`src/rtl/timing_nco_ctrl_pkg.sv`:
```
// Shared constants, types and saturation helper for the symbol-timing NCO.
// Used by timing_nco_ctrl, its loop filter and its port interface.
package msk_timing_pkg;

    localparam int OSF      = 20;
    localparam int SPS_LOG2 = 2;
    localparam int ACC_W    = 32;
    localparam int ERR_W    = 16;
    localparam int KP_SHL   = 12;
    localparam int KI_SHL   = 4;
    localparam int STEP_LIM = 2**26;
    localparam int LOCK_THR = 512;
    localparam int LOCK_CNT = 64;

    localparam int PH_W   = 5;
    localparam int MU_W   = 27;
    localparam int FRAC_W = 32;
    localparam int PROD_W = FRAC_W + PH_W;
    localparam int CNT_W  = 7;

    typedef logic [ACC_W-1:0]        step_t;
    typedef logic signed [ERR_W-1:0] err_t;
    typedef logic signed [ACC_W:0]   sacc_t;

    localparam step_t STEP_NOM = step_t'(1) << (ACC_W - SPS_LOG2);
    localparam sacc_t LIM_S    = sacc_t'(STEP_LIM);

    function automatic sacc_t sat(input sacc_t v, input sacc_t lim);
        sacc_t r;
        if (v > lim)
            r = lim;
        else if (v < -lim)
            r = -lim;
        else
            r = v;
        return r;
    endfunction

endpackage

```
`src/rtl/timing_nco_ctrl_if.sv`:
```
// Port bundle between the TED / interpolator side and the timing NCO.
// slave is the controller view, master the driver view.
interface timing_nco_ctrl_if
    import msk_timing_pkg::*;
();

    logic            iq_raw_val_i;
    err_t            ted_err_i;
    logic            ted_val_i;
    logic [PH_W-1:0] phase_int_o;
    logic [MU_W-1:0] mu_o;
    logic            phase_val_o;
    logic            sym_valid_o;
    step_t           step_o;
    logic            lock_o;

    modport master (
        output iq_raw_val_i, ted_err_i, ted_val_i,
        input  phase_int_o, mu_o, phase_val_o,
        input  sym_valid_o, step_o, lock_o
    );

    modport slave (
        input  iq_raw_val_i, ted_err_i, ted_val_i,
        output phase_int_o, mu_o, phase_val_o,
        output sym_valid_o, step_o, lock_o
    );

endinterface

```
`src/rtl/timing_nco_ctrl_loop_filter.sv`:
```
// PI loop filter: integrates scaled TED error and produces the
// clamped NCO step around the nominal value.
module timing_loop_filter
    import msk_timing_pkg::*;
(
    input  logic  clk,
    input  logic  rst,
    input  logic  ted_val_i,
    input  err_t  ted_err_i,
    output step_t step_o
);

    sacc_t integ_q;
    sacc_t integ_nx;
    sacc_t ki_term;
    sacc_t kp_term;
    sacc_t trim;
    step_t step_nx;

    // Integrator update and proportional trim, both clamped.
    always_comb begin
        ki_term  = sacc_t'(ted_err_i) <<< KI_SHL;
        kp_term  = sacc_t'(ted_err_i) <<< KP_SHL;
        integ_nx = sat(integ_q + ki_term, LIM_S);
        trim     = sat(kp_term + integ_nx, LIM_S);
        step_nx  = step_t'(sacc_t'({1'b0, STEP_NOM}) + trim);
    end

    // Filter state only moves on a valid error sample.
    always_ff @(posedge clk) begin
        if (rst) begin
            integ_q <= '0;
            step_o  <= STEP_NOM;
        end else if (ted_val_i) begin
            integ_q <= integ_nx;
            step_o  <= step_nx;
        end
    end

endmodule

```
`src/rtl/timing_nco_ctrl.sv`:
```
// Symbol-timing NCO driving the polyphase interpolator phase interface.
// Optional lock detector: define TIMING_NCO_LOCK_DET_EN.
module timing_nco_ctrl
    import msk_timing_pkg::*;
(
    input  logic clk,
    input  logic rst,
    timing_nco_ctrl_if.slave bus
);

    step_t            step_q;
    step_t            acc_q;
    logic             wrap_q;
    logic [ACC_W:0]   sum;
    logic [FRAC_W-1:0] frac;
    logic [FRAC_W-1:0] prod;
    logic [PH_W-1:0]  ph_q;
    logic [MU_W-1:0]  mu_q;
    logic             val_q;

    timing_loop_filter u_lf (
        .clk       (clk),
        .rst       (rst),
        .ted_val_i (bus.ted_val_i),
        .ted_err_i (bus.ted_err_i),
        .step_o    (step_q)
    );

    assign sum = {1'b0, acc_q} + {1'b0, step_q};

    // Stage 1: modular phase accumulator; carry marks a symbol instant.
    always_ff @(posedge clk) begin
        if (rst) begin
            acc_q  <= '0;
            wrap_q <= 1'b0;
        end else if (bus.iq_raw_val_i) begin
            acc_q  <= sum[ACC_W-1:0];
            wrap_q <= sum[ACC_W];
        end else begin
            wrap_q <= 1'b0;
        end
    end

    // Residue to Q0.32 fraction (saturating), then scale by branch count.
    always_comb begin
        if (|acc_q[ACC_W-1 -: SPS_LOG2])
            frac = '1;
        else
            frac = acc_q << SPS_LOG2;
        prod = FRAC_W'((PROD_W'(frac) * PROD_W'(OSF)) >> (FRAC_W - MU_W));
    end

    // Stage 2: output register, updated only on a wrap.
    always_ff @(posedge clk) begin
        if (rst) begin
            ph_q  <= '0;
            mu_q  <= '0;
            val_q <= 1'b0;
        end else begin
            val_q <= wrap_q;
            if (wrap_q) begin
                ph_q <= prod[FRAC_W-1 -: PH_W];
                mu_q <= prod[MU_W-1:0];
            end
        end
    end

    assign bus.phase_int_o = ph_q;
    assign bus.mu_o        = mu_q;
    assign bus.phase_val_o = val_q;
    assign bus.sym_valid_o = val_q;
    assign bus.step_o      = step_q;

`ifdef TIMING_NCO_LOCK_DET_EN
    logic [CNT_W-1:0]        lock_cnt;
    logic signed [ERR_W:0]   err_x;
    logic signed [ERR_W:0]   err_mag;
    logic                    in_thr;

    // Magnitude of the error with one extra bit so -2^15 stays positive.
    always_comb begin
        err_x   = {bus.ted_err_i[ERR_W-1], bus.ted_err_i};
        err_mag = (err_x < 0) ? -err_x : err_x;
        in_thr  = (err_mag < LOCK_THR);
    end

    // Run length of small errors, saturating at the lock count.
    always_ff @(posedge clk) begin
        if (rst) begin
            lock_cnt <= '0;
        end else if (bus.ted_val_i) begin
            if (!in_thr)
                lock_cnt <= '0;
            else if (lock_cnt != CNT_W'(LOCK_CNT))
                lock_cnt <= lock_cnt + 1'b1;
        end
    end

    assign bus.lock_o = (lock_cnt == CNT_W'(LOCK_CNT));
`else
    assign bus.lock_o = 1'b0;
`endif

endmodule

```
`src/flat_wrapper.sv`:
```
// flat-port wrapper written by rule: the top's interface ports become plain ports
module timing_nco_ctrl_flat import msk_timing_pkg::*;
  (clk, rst, bus_iq_raw_val_i, bus_ted_err_i, bus_ted_val_i, bus_phase_int_o, bus_mu_o, bus_phase_val_o, bus_sym_valid_o, bus_step_o, bus_lock_o);
  timing_nco_ctrl_if bus_i ();
  input  logic clk;
  input  logic rst;
  input wire logic [$bits(bus_i.iq_raw_val_i)-1:0] bus_iq_raw_val_i;
  input wire logic [$bits(bus_i.ted_err_i)-1:0] bus_ted_err_i;
  input wire logic [$bits(bus_i.ted_val_i)-1:0] bus_ted_val_i;
  output wire logic [$bits(bus_i.phase_int_o)-1:0] bus_phase_int_o;
  output wire logic [$bits(bus_i.mu_o)-1:0] bus_mu_o;
  output wire logic [$bits(bus_i.phase_val_o)-1:0] bus_phase_val_o;
  output wire logic [$bits(bus_i.sym_valid_o)-1:0] bus_sym_valid_o;
  output wire logic [$bits(bus_i.step_o)-1:0] bus_step_o;
  output wire logic [$bits(bus_i.lock_o)-1:0] bus_lock_o;
  assign bus_i.iq_raw_val_i = bus_iq_raw_val_i;
  assign bus_i.ted_err_i = bus_ted_err_i;
  assign bus_i.ted_val_i = bus_ted_val_i;
  assign bus_phase_int_o = bus_i.phase_int_o;
  assign bus_mu_o = bus_i.mu_o;
  assign bus_phase_val_o = bus_i.phase_val_o;
  assign bus_sym_valid_o = bus_i.sym_valid_o;
  assign bus_step_o = bus_i.step_o;
  assign bus_lock_o = bus_i.lock_o;
  timing_nco_ctrl u_core (.clk(clk), .rst(rst), .bus(bus_i));
endmodule
```
`config.mk`:
```
export PLATFORM = ihp-sg13g2
export DESIGN_NAME = timing_nco_ctrl_flat
export DESIGN_NICKNAME = d
export VERILOG_FILES = /design/src/rtl/timing_nco_ctrl_pkg.sv /design/src/rtl/timing_nco_ctrl_if.sv /design/src/rtl/timing_nco_ctrl_loop_filter.sv /design/src/rtl/timing_nco_ctrl.sv /design/src/flat_wrapper.sv
export SDC_FILE = /design/constraint.sdc
export NUM_CORES = 1
export LEC_CHECK = 0
export BUFFER_PORTS_ARGS = -buffer_cell sg13g2_buf_2
export CORE_UTILIZATION = 30
export CTS_CLUSTER_SIZE = 5
export DETAILED_ROUTE_END_ITERATION = 10
export PLACE_DENSITY_LB_ADDON = 0.25
export SLEW_MARGIN = 20
export SYNTH_ARGS = -nofsm -noshare
export SYNTH_HDL_FRONTEND = slang
export SYNTH_SLANG_ARGS = --single-unit
```
`constraint.sdc`:
```
create_clock -name clk -period 8.6 [get_ports clk]
set_clock_uncertainty 0.15 [all_clocks]
set_input_delay 0.86 -clock clk [delete_from_list [all_inputs] [get_ports clk]]
set_output_delay 0.86 -clock clk [all_outputs]
set_load 0.01 [all_outputs]
```
Word level (Yosys, flattened, before mapping)
Cells that the tools add are included.
{"block": "classes", "n_addsub": 4, "n_mul": 1, "n_lt_le_gt_ge": 4, "muxes": 5, "n_bitwise": 1, "n_reduce_logical": 2}
{"operator": "2-to-1 mux 32 bit", "n": 3}
{"operator": "> comparator 33 x 28 -> 1 bit, second input constant", "n": 2}
{"operator": "less-than comparator 33 x 27 -> 1 bit, second input constant", "n": 2}
{"operator": "2-to-1 mux 33 bit", "n": 2}
{"operator": "multiplier 32 x 3 -> 35 bit, second input constant", "n": 1}
{"operator": "adder 28 x 33 -> 33 bit", "n": 1}
{"operator": "adder 32 x 32 -> 33 bit", "n": 1}
{"operator": "adder 33 x 20 -> 33 bit", "n": 1}
{"operator": "adder 32 bit, first input constant", "n": 1}
{"operator": "OR reduction 2 bit", "n": 2}
{"operator": "inverter 1 bit", "n": 1}
{"block": "totals", "reg_bits": 131, "out_inout_bits": 67, "wordCells": 24}

Depth between registers and ports, before layout
Gate-level depths: netlist of the first run.
{"block": "depth", "depth_word": 9, "ltp_mapped": 33, "depth_no_buf": 20}

Cells and area by module
Synthesis of the first run repeated with hierarchy kept, for this count alone.
{"block": "unflattened", "hier_cells": 2020, "area_unflattened_um2": 24454.4}
{"module": "timing_nco_ctrl", "instances": 1, "cells_each": 1107, "area_each_um2": 13206.0, "seq_area_each_um2": 3233.3}
{"module": "timing_loop_filter", "instances": 1, "cells_each": 913, "area_each_um2": 11248.4, "seq_area_each_um2": 2792.4}

Worst setup path before layout of the first run
OpenSTA, ideal clock, no wires.
{"block": "synth_timing", "path_type": "in2reg", "from": "input bus_ted_err_i[6]", "to": "register u_core.u_lf.step_o[24]", "t_arrival_ns": 3.909, "required_time_ns": 8.321, "slack_ns": 4.412, "path_stages": 31, "path_buffers": 11, "cell_sequence": "buf_8 -> a22oi_1 -> buf_8 -> inv_1 -> a221oi_1 -> buf_4 -> a221oi_1 -> buf_2 -> or2_1 -> a221oi_1 -> xnor2_1 -> or2_1 -> buf_1 -> or3_1 -> buf_1 -> a21oi_2 -> buf_8 -> nand4_1 -> buf_2 -> a221oi_1 -> buf_4 -> nor4_1 -> or2_1 -> a21o_1 -> a21oi_2 -> nand2_2 -> a221oi_1 -> nor3_2 -> buf_8 -> buf_16 -> o21ai_1"}
{"block": "synth_via", "elab_chain_len": 9, "word_cells_on_any_way": 11, "classes_between": "add/sub (3); order compare (4); mux (4)"}
{"item": "from (decl)", "line": "flat_wrapper.sv:8", "source": "input wire logic [$bits(bus_i.ted_err_i)-1:0] bus_ted_err_i;"}
{"item": "adder 33 x 20 -> 33 bit", "line": "timing_nco_ctrl_loop_filter.sv:24", "source": "integ_nx = sat(integ_q + ki_term, LIM_S);"}
{"item": "less-than comparator 33 x 27 -> 1 bit", "line": "timing_nco_ctrl_pkg.sv:32", "source": "else if (v < -lim)"}
{"item": "2-to-1 mux 33 bit", "line": "timing_nco_ctrl_pkg.sv:32"}
{"item": "2-to-1 mux 33 bit", "line": "timing_nco_ctrl_pkg.sv:30", "source": "if (v > lim)"}
{"item": "adder 28 x 33 -> 33 bit (*)", "line": "timing_nco_ctrl_loop_filter.sv:25", "source": "trim = sat(kp_term + integ_nx, LIM_S);"}
{"item": "less-than comparator 33 x 27 -> 1 bit", "line": "timing_nco_ctrl_pkg.sv:32"}
{"item": "2-to-1 mux 32 bit", "line": "timing_nco_ctrl_pkg.sv:32"}
{"item": "2-to-1 mux 32 bit (*)", "line": "timing_nco_ctrl_pkg.sv:30"}
{"item": "adder 32 bit (*)", "line": "timing_nco_ctrl_loop_filter.sv:26", "source": "step_nx = step_t'(sacc_t'({1'b0, STEP_NOM}) + trim);"}
{"item": "to (signal assigned)", "line": "timing_nco_ctrl_loop_filter.sv:36", "source": "step_o <= step_nx;"}
{"item": "to (decl)", "line": "timing_nco_ctrl_loop_filter.sv:10", "source": "output step_t step_o"}
Mark *: on every way between the ends. The rest lies on a longest branch, timed or not.
A chain may end at the register's enable or synchronous reset.

Worst setup path after layout of the first run
{"block": "layout_timing", "from": "input bus_ted_err_i[11]", "to": "register u_core.u_lf.step_o[6]"}
The elaborated chain is that of the path after synthesis.

==> qor.txt, run 1 <==
leak pwr: 3240 nW
Crit Path Max Fanout: 8
Fin. Hold Viols: 0
top-area cell type share of the netlist area: 0.265
failing checks: max-fanout violations
sequential cell area fraction in the yosys report: 0.265
Area Growth Syn to Fin: 5.72%
flop2flop setup slack: 3510 ps
Nets: 1957
number of setup buffers added after CTS: 0
fmax: 0.185 GHz
num rows: 72
Port Buffers: 84
mapped cell area: 22800 um2
grt total ovfl: 0
share of power burned in registers: 0.307
DIE AREA: 96300 um2
DRT Pass-1 Iters: 5
final worst path period share: 0.627
maximum VDD drop: 5.06 mV
Synth Warn #: 1
drt wl/cell: 25.6 um
Crit-path slowest cell: nor4_1
Clk pwr share: 0.239
Top cell by count, worst path: buf_1
Gate power share: 0.453
largest net degree at the start of global routing: 17
die height: 310 um
share of layout cells above drive strength 1: 0.0820
worst reg2reg path depth: 25
I/O Pins: 87
Worst-Margin Slew: 546 ps
post-synthesis register bit count: 123
maximum buffer depth of the clock tree: 3
core box area: 74900 um2
routed wire length: 49700 um
post-synthesis instance total: 1797
Worst Hold Class: register to register
Tap Count: 0
power density over cell area: 139 nW/um2
DR iter-0 viols: 661
post-synth cell types: 43
WP data arrival: 5480 ps
DPL Wire Length: 39600 um
Clock Pin Slew Worst Setup and Hold Paths: 20 ps
die width: 310 um
WS Path Type: input pin to register
Hold EP: u_core.u_lf.integ_q[2]$_SDFFE_PP0P_
H-tree depth: 5
Synth area leader: dfrbpq_1
# diodes: 0
fin cells: 1940
placed cells: 1886
WP buf/inv: 7
reg-to-reg endpoint: u_core.u_lf.step_o[6]$_SDFFE_PP0P_
All-Layer GR Usage: 0.0667
post-CTS sizing: 0
P_sw: 1.29 mW
DRC viols: 0
RSZ-0062 raised after global routing: no
worst r2r src: u_core.u_lf.integ_q[14]$_SDFFE_PP0P_
Hold Buf Count CTS: 0
setup tns final: 0 ps
final setup vio count: 0
number of global-route vias before repair: 11900
Critical Path Max Stage Delay: 500 ps
Top delay family on crit path: simple AND/OR/NAND/NOR gates
Period minus WS final: 5390 ps
Hold Path Stages: 1
max_cap viols: 0
Num CTS Buffers: 49
Syn Area/Cell: 12.7 um2
Max Slew Vio Count: 0
Worst EP required: 8690 ps
synth top area cells: dfrbpq_1 (26%), xnor2_1 (7.5%), nor2_1 (6.9%)
Sw Share: 0.386
cell internal pwr: 2.05 mW
FILL cells: 5178
status: complete, but fails checks
Routed Antenna Nets: 0
CTS Root Cell: buf_8
initial core utilization: 0.304
initial antenna violation count: 0
CTS tree: done
via/cell ratio: 6.14
routability cong.: 0.474
max-fanout violation count: 1
first-pass GRT wire length: 77700 um
Setup crit start kind: input pin
hold path start: u_core.u_lf.integ_q[2]$_SDFFE_PP0P_
CTS Sinks: 123
multi-input logic area: 13600 um2
Slew HR: 0.782
sequential standard cell area: 6030 um2
latest clock arrival within the worst-skew pair: 380 ps
ys flop type: dfrbpq_1
vias: 11900
Crit. End Element: register
flip-flops by register name, summed over array words and instances, names as in the netlist:
signal,flops
u_core.bus.phase_val_o,1
u_core.acc_q,32
u_core.bus.mu_o,27
u_core.wrap_q,1
u_core.bus.phase_int_o,5
u_core.u_lf.integ_q,28
u_core.u_lf.step_o,29
layout by cell type (no fill, tap or decap), types with 57 or more instances in the layout:
master and n:
nor2_1 215, nand2_1 172, o21ai_1 170, a21oi_1 135, buf_1 127, dfrbpq_1 123, tiehi 123, xnor2_1 117
buf_2 84, inv_1 60, nand3_1 57
worst register-to-register path, delay by kind of cell, from the launching register on:
| kind | cells | stage delay, ps |
|---|---|---|
| XOR/XNOR | 1 | 210 |
| AND/OR/NAND/NOR | 12 | 2280 |
| AO/OA/AOI/OAI | 6 | 990 |
| buffers and inverters | 6 | 1050 |
| flip-flops | 1 | 240 |
synthesized netlist by cell type, types with 10 or more instances:
cell,number
a21o_1,41
a21oi_1,135
a221oi_1,27
a22oi_1,54
and2_1,45
and3_1,15
buf_1,140
buf_2,30
buf_4,38
buf_8,27
dfrbpq_1,123
inv_1,55
mux2_1,14
nand2_1,172
nand2b_1,28
nand3_1,57
nand3b_1,25
nand4_1,25
nor2_1,215
nor2b_1,28
nor3_1,48
nor4_1,20
o21ai_1,170
or2_1,39
or3_1,10
xnor2_1,117
xor2_1,49
through the flow:
stage | area (um2) | total power, mW | utilization | hold slack, ps | setup slack (ps)
floorplan | 23600 | 2.41 | - | 115 | 4410
global placement | 22500 | 2.52 | 0.301 | 131 | 2950
detailed placement | 22500 | 2.54 | 0.301 | 131 | 2860
CTS | 24100 | 3.34 | 0.321 | 140 | 3240
global route | 24100 | 3.57 | 0.321 | 152 | 2820
finish | 24100 | 3.34 | 0.321 | 136 | 3210
per-layer routing:
| layer | track usage | wire [um] | vias to the layer above | part of all wire |
|---|---|---|---|---|
| Metal4 | 0.000614 | 1450 | 8 | 0.029 |
| Metal2 | 0.160 | 25600 | 5414 | 0.52 |
| Metal3 | 0.111 | 22600 | 259 | 0.45 |
| Metal5 | 0 | 21 | - | 0.00042 |
| Metal1 | - | - | 6236 | - |
final cells by class:
cell class / count / area share
Clock buffer: 49 / 0.0625
Timing Repair Buffer: 211 / 0.0700
Inverter: 58 / 0.0134
Tie cell: 125 / 0.0377
Sequential cell: 123 / 0.251
Clock inverter: 5 / 0.00113
Multi-Input combinational cell: 1369 / 0.565
power by group through the flow:
stage | clock [mW] | sequential [mW] | combinational [mW]
2_1_floorplan | 0 | 0.959 | 1.45
3_3_place_gp | 0 | 1.03 | 1.49
3_5_place_dp | 0 | 1.03 | 1.50
4_1_cts | 0.809 | 1.03 | 1.51
5_1_grt | 0.844 | 1.04 | 1.69
6_report | 0.799 | 1.03 | 1.51
logic make-up after synthesis:
family	Yosys count	share of synthesized area
flip-flops	123	0.265
buffers and inverters	303	0.138
AND/OR/NAND/NOR	754	0.287
other	2	0.000638
multiplexers	15	0.0120
XOR/XNOR	166	0.106
AO/OA/AOI/OAI	434	0.192
worst max-delay path by stage:
| stage | from | end | slack (ps) | cells past startpoint |
|---|---|---|---|---|
| after global placement | bus_ted_err_i[11] | u_core.u_lf.step_o[2]$_SDFFE_PP0P_ | 2950 | 26 |
| after floorplan | bus_ted_err_i[6] | u_core.u_lf.step_o[24]$_SDFFE_PP0P_ | 4410 | 31 |
| final | bus_ted_err_i[11] | u_core.u_lf.step_o[6]$_SDFFE_PP0P_ | 3210 | 26 |
| after CTS | bus_ted_err_i[11] | u_core.u_lf.step_o[14]$_SDFFE_PP0P_ | 3240 | 26 |
| after global routing | bus_ted_err_i[9] | u_core.u_lf.step_o[14]$_SDFFE_PP0P_ | 2820 | 26 |
| after detailed placement | bus_ted_err_i[11] | u_core.u_lf.step_o[0]$_SDFFE_PP0P_ | 2860 | 26 |
(Power assumes the default switching activity.)
==> run 2, diff against run 1 <==
==> constraint.sdc (replaced) <==
create_clock -name clk -period 5.37 [get_ports clk]
set_clock_uncertainty 0.15 [all_clocks]
set_input_delay 0.537 -clock clk [delete_from_list [all_inputs] [get_ports clk]]
set_output_delay 0.537 -clock clk [all_outputs]
set_load 0.01 [all_outputs]
==> run 2 against run 1 <==
  * The flow still finishes with violations (max-fanout violations)
  * Hold slack got worse by 1.2 ps
  * Clock-buffer cell count unchanged
  * Non-clock buffer count is 3 higher
  * Sequential cell count is the same
  * Clock power grew 59%
  * Combinational power rose by 63%
  * Largest power group unchanged
==> qor.txt, run 2 (same netlist as run 1, synthesis figures left out) <==
status: complete, but fails checks (unchanged)
failing checks: max-fanout violations (unchanged)
All-Layer GR Usage: 0.0668 (was 0.0667)
maximum VDD drop: 8.88 mV (was 5.06 mV)
most frequent cells in the layout: nor2_1 (215), nand2_1 (172), o21ai_1 (170) (unchanged)
via/cell ratio: 6.14 (about the same)
max_cap viols: 0 (unchanged)
Nets: 1960 (was 1957)
die width: 310 um (unchanged)
CTS Root Cell: buf_8 (unchanged)
CTS tree: done (unchanged)
initial antenna violation count: 0 (unchanged)
RSZ-0062 raised after global routing: no (unchanged)
I/O Pins: 87 (unchanged)
final worst path period share: 0.855
Routed Antenna Nets: 0 (unchanged)
number of setup buffers added after CTS: 0 (unchanged)
share of layout cells above drive strength 1: 0.0829 (was 0.0820)
Metal4 WL: 1150 um (was 1450 um)
DRC viols: 0 (unchanged)
P_sw: 2.08 mW (was 1.29 mW)
Num CTS Buffers: 49 (unchanged)
initial core utilization: 0.304 (unchanged)
Critical Path Max Stage Delay: 340 ps (was 500 ps)
H-tree depth: 5 (unchanged)
vias: 11900 (about the same)
routability cong.: 0.478 (was 0.474)
commonest non-fill, non-tap cell in the layout: nor2_1 (unchanged)
Sw Share: 0.387 (was 0.386)
Top cell by count, worst path: buf_1 (unchanged)
latest clock arrival within the worst-skew pair: 370 ps (was 380 ps)
cell internal pwr: 3.29 mW (was 2.05 mW)
grt total ovfl: 0 (unchanged)
DPL Wire Length: 40100 um (was 39600 um)
Worst-Margin Slew: 479 ps (was 546 ps)
Period minus WS final: 4590 ps
DRT Pass-1 Iters: 5 (unchanged)
Port Buffers: 84 (unchanged)
setup tns final: 0 ps (unchanged)
post-CTS sizing: 0 (unchanged)
core box area: 74900 um2 (unchanged)
leak pwr: 3240 nW (about the same)
maximum buffer depth of the clock tree: 3 (unchanged)
drt wl/cell: 25.7 um (was 25.6 um)
fmax: 0.218 GHz
biggest regs: u_core.acc_q: 32 flops, u_core.u_lf.step_o: 29 flops, u_core.u_lf.integ_q: 28 flops (unchanged)
Gate power share: 0.458 (was 0.453)
Fin. Hold Viols: 0 (unchanged)
max reg flops: 32 (unchanged)
largest net degree at the start of global routing: 17 (unchanged)
Worst EP required: 5460 ps (was 8690 ps)
first-pass GRT wire length: 78100 um (was 77700 um)
Clk pwr share: 0.237 (was 0.239)
Max Slew Vio Count: 0 (unchanged)
Setup crit start kind: input pin (unchanged)
WP data arrival: 4680 ps (was 5480 ps)
Largest Register: u_core.acc_q (unchanged)
power density over cell area: 223 nW/um2 (was 139 nW/um2)
DIE AREA: 96300 um2 (unchanged)
Crit. End Element: register (unchanged)
share of power burned in registers: 0.305 (was 0.307)
routed wire length: 49900 um (was 49700 um)
Slew HR: 0.809 (was 0.782)
die height: 310 um (unchanged)
Area Growth Syn to Fin: 5.83% (was 5.72%)
WS Path Type: input pin to register (unchanged)
WP buf/inv: 5 (was 7)
num rows: 72 (unchanged)
final hold slack: 135 ps (was 136 ps)
Hold Buf Count CTS: 0 (unchanged)
Metal3 Routed Length: 22600 um (about the same)
DR iter-0 viols: 633 (was 661)
Metal2 wire length: 26100 um (was 25600 um)
Crit-path slowest cell: nor2_1 (was nor4_1)
Top delay family on crit path: simple AND/OR/NAND/NOR gates (unchanged)
Clock Pin Slew Worst Setup and Hold Paths: 20 ps (about the same)
number of global-route vias before repair: 12000 (was 11900)
Worst Hold Class: register to register (unchanged)
max-fanout violation count: 1 (unchanged)
CTS Sinks: 123 (unchanged)
final setup vio count: 0 (unchanged)
# diodes: 0 (unchanged)
Tap Count: 0 (unchanged)
Crit Path Max Fanout: 8 (unchanged)
## run 2: final timing paths
check / from / to / slack [ps] / cells past startpoint
max: bus_ted_err_i[10] / u_core.u_lf.step_o[2]$_SDFFE_PP0P_ / 780 / 25
min: u_core.u_lf.integ_q[3]$_SDFFE_PP0P_ / u_core.u_lf.integ_q[3]$_SDFFE_PP0P_ / 130 / 1
max reg2reg: u_core.u_lf.integ_q[7]$_SDFFE_PP0P_ / u_core.u_lf.step_o[2]$_SDFFE_PP0P_ / 850 / 23
min reg2reg: u_core.u_lf.integ_q[3]$_SDFFE_PP0P_ / u_core.u_lf.integ_q[3]$_SDFFE_PP0P_ / 130 / 1
## run 2: area by class of cell
| type | instances | area, um2 |
|---|---|---|
| Fill cell | 5174 | 50800 |
| Clock inverter | 5 | 27.2 |
| Timing Repair Buffer | 214 | 1710 |
| Multi-Input combinational cell | 1369 | 13600 |
| Sequential cell | 123 | 6030 |
| Clock buffer | 49 | 1500 |
| Tie cell | 125 | 907 |
| Inverter | 58 | 321 |
## run 2: power groups by stage
stage	clock, mW	combinational [mW]	sequential [mW]
floorplan	0	2.32	1.54
global placement	0	2.42	1.65
detailed placement	0	2.44	1.65
CTS	1.29	2.45	1.64
global route	1.35	2.72	1.67
finish	1.27	2.46	1.64
## run 2: stage by stage
stage	cell area [um2]	util	setup slack (ps)	total power, mW	cells
2_1_floorplan	23600	-	1500	3.86	1920
3_3_place_gp	22500	0.301	544	4.07	1889
3_5_place_dp	22500	0.301	499	4.09	1889
4_1_cts	24100	0.322	873	5.38	1943
5_1_grt	24100	0.322	456	5.74	1943
6_report	24100	0.322	777	5.37	1943
## run 2: routing by layer
| metal | vias to the layer above | share of wire | GRT usage |
|---|---|---|---|
| Metal1 | 6265 | - | - |
| Metal5 | - | 0.00098 | 0 |
| Metal4 | 6 | 0.023 | 0.000745 |
| Metal2 | 5445 | 0.52 | 0.161 |
| Metal3 | 217 | 0.45 | 0.110 |
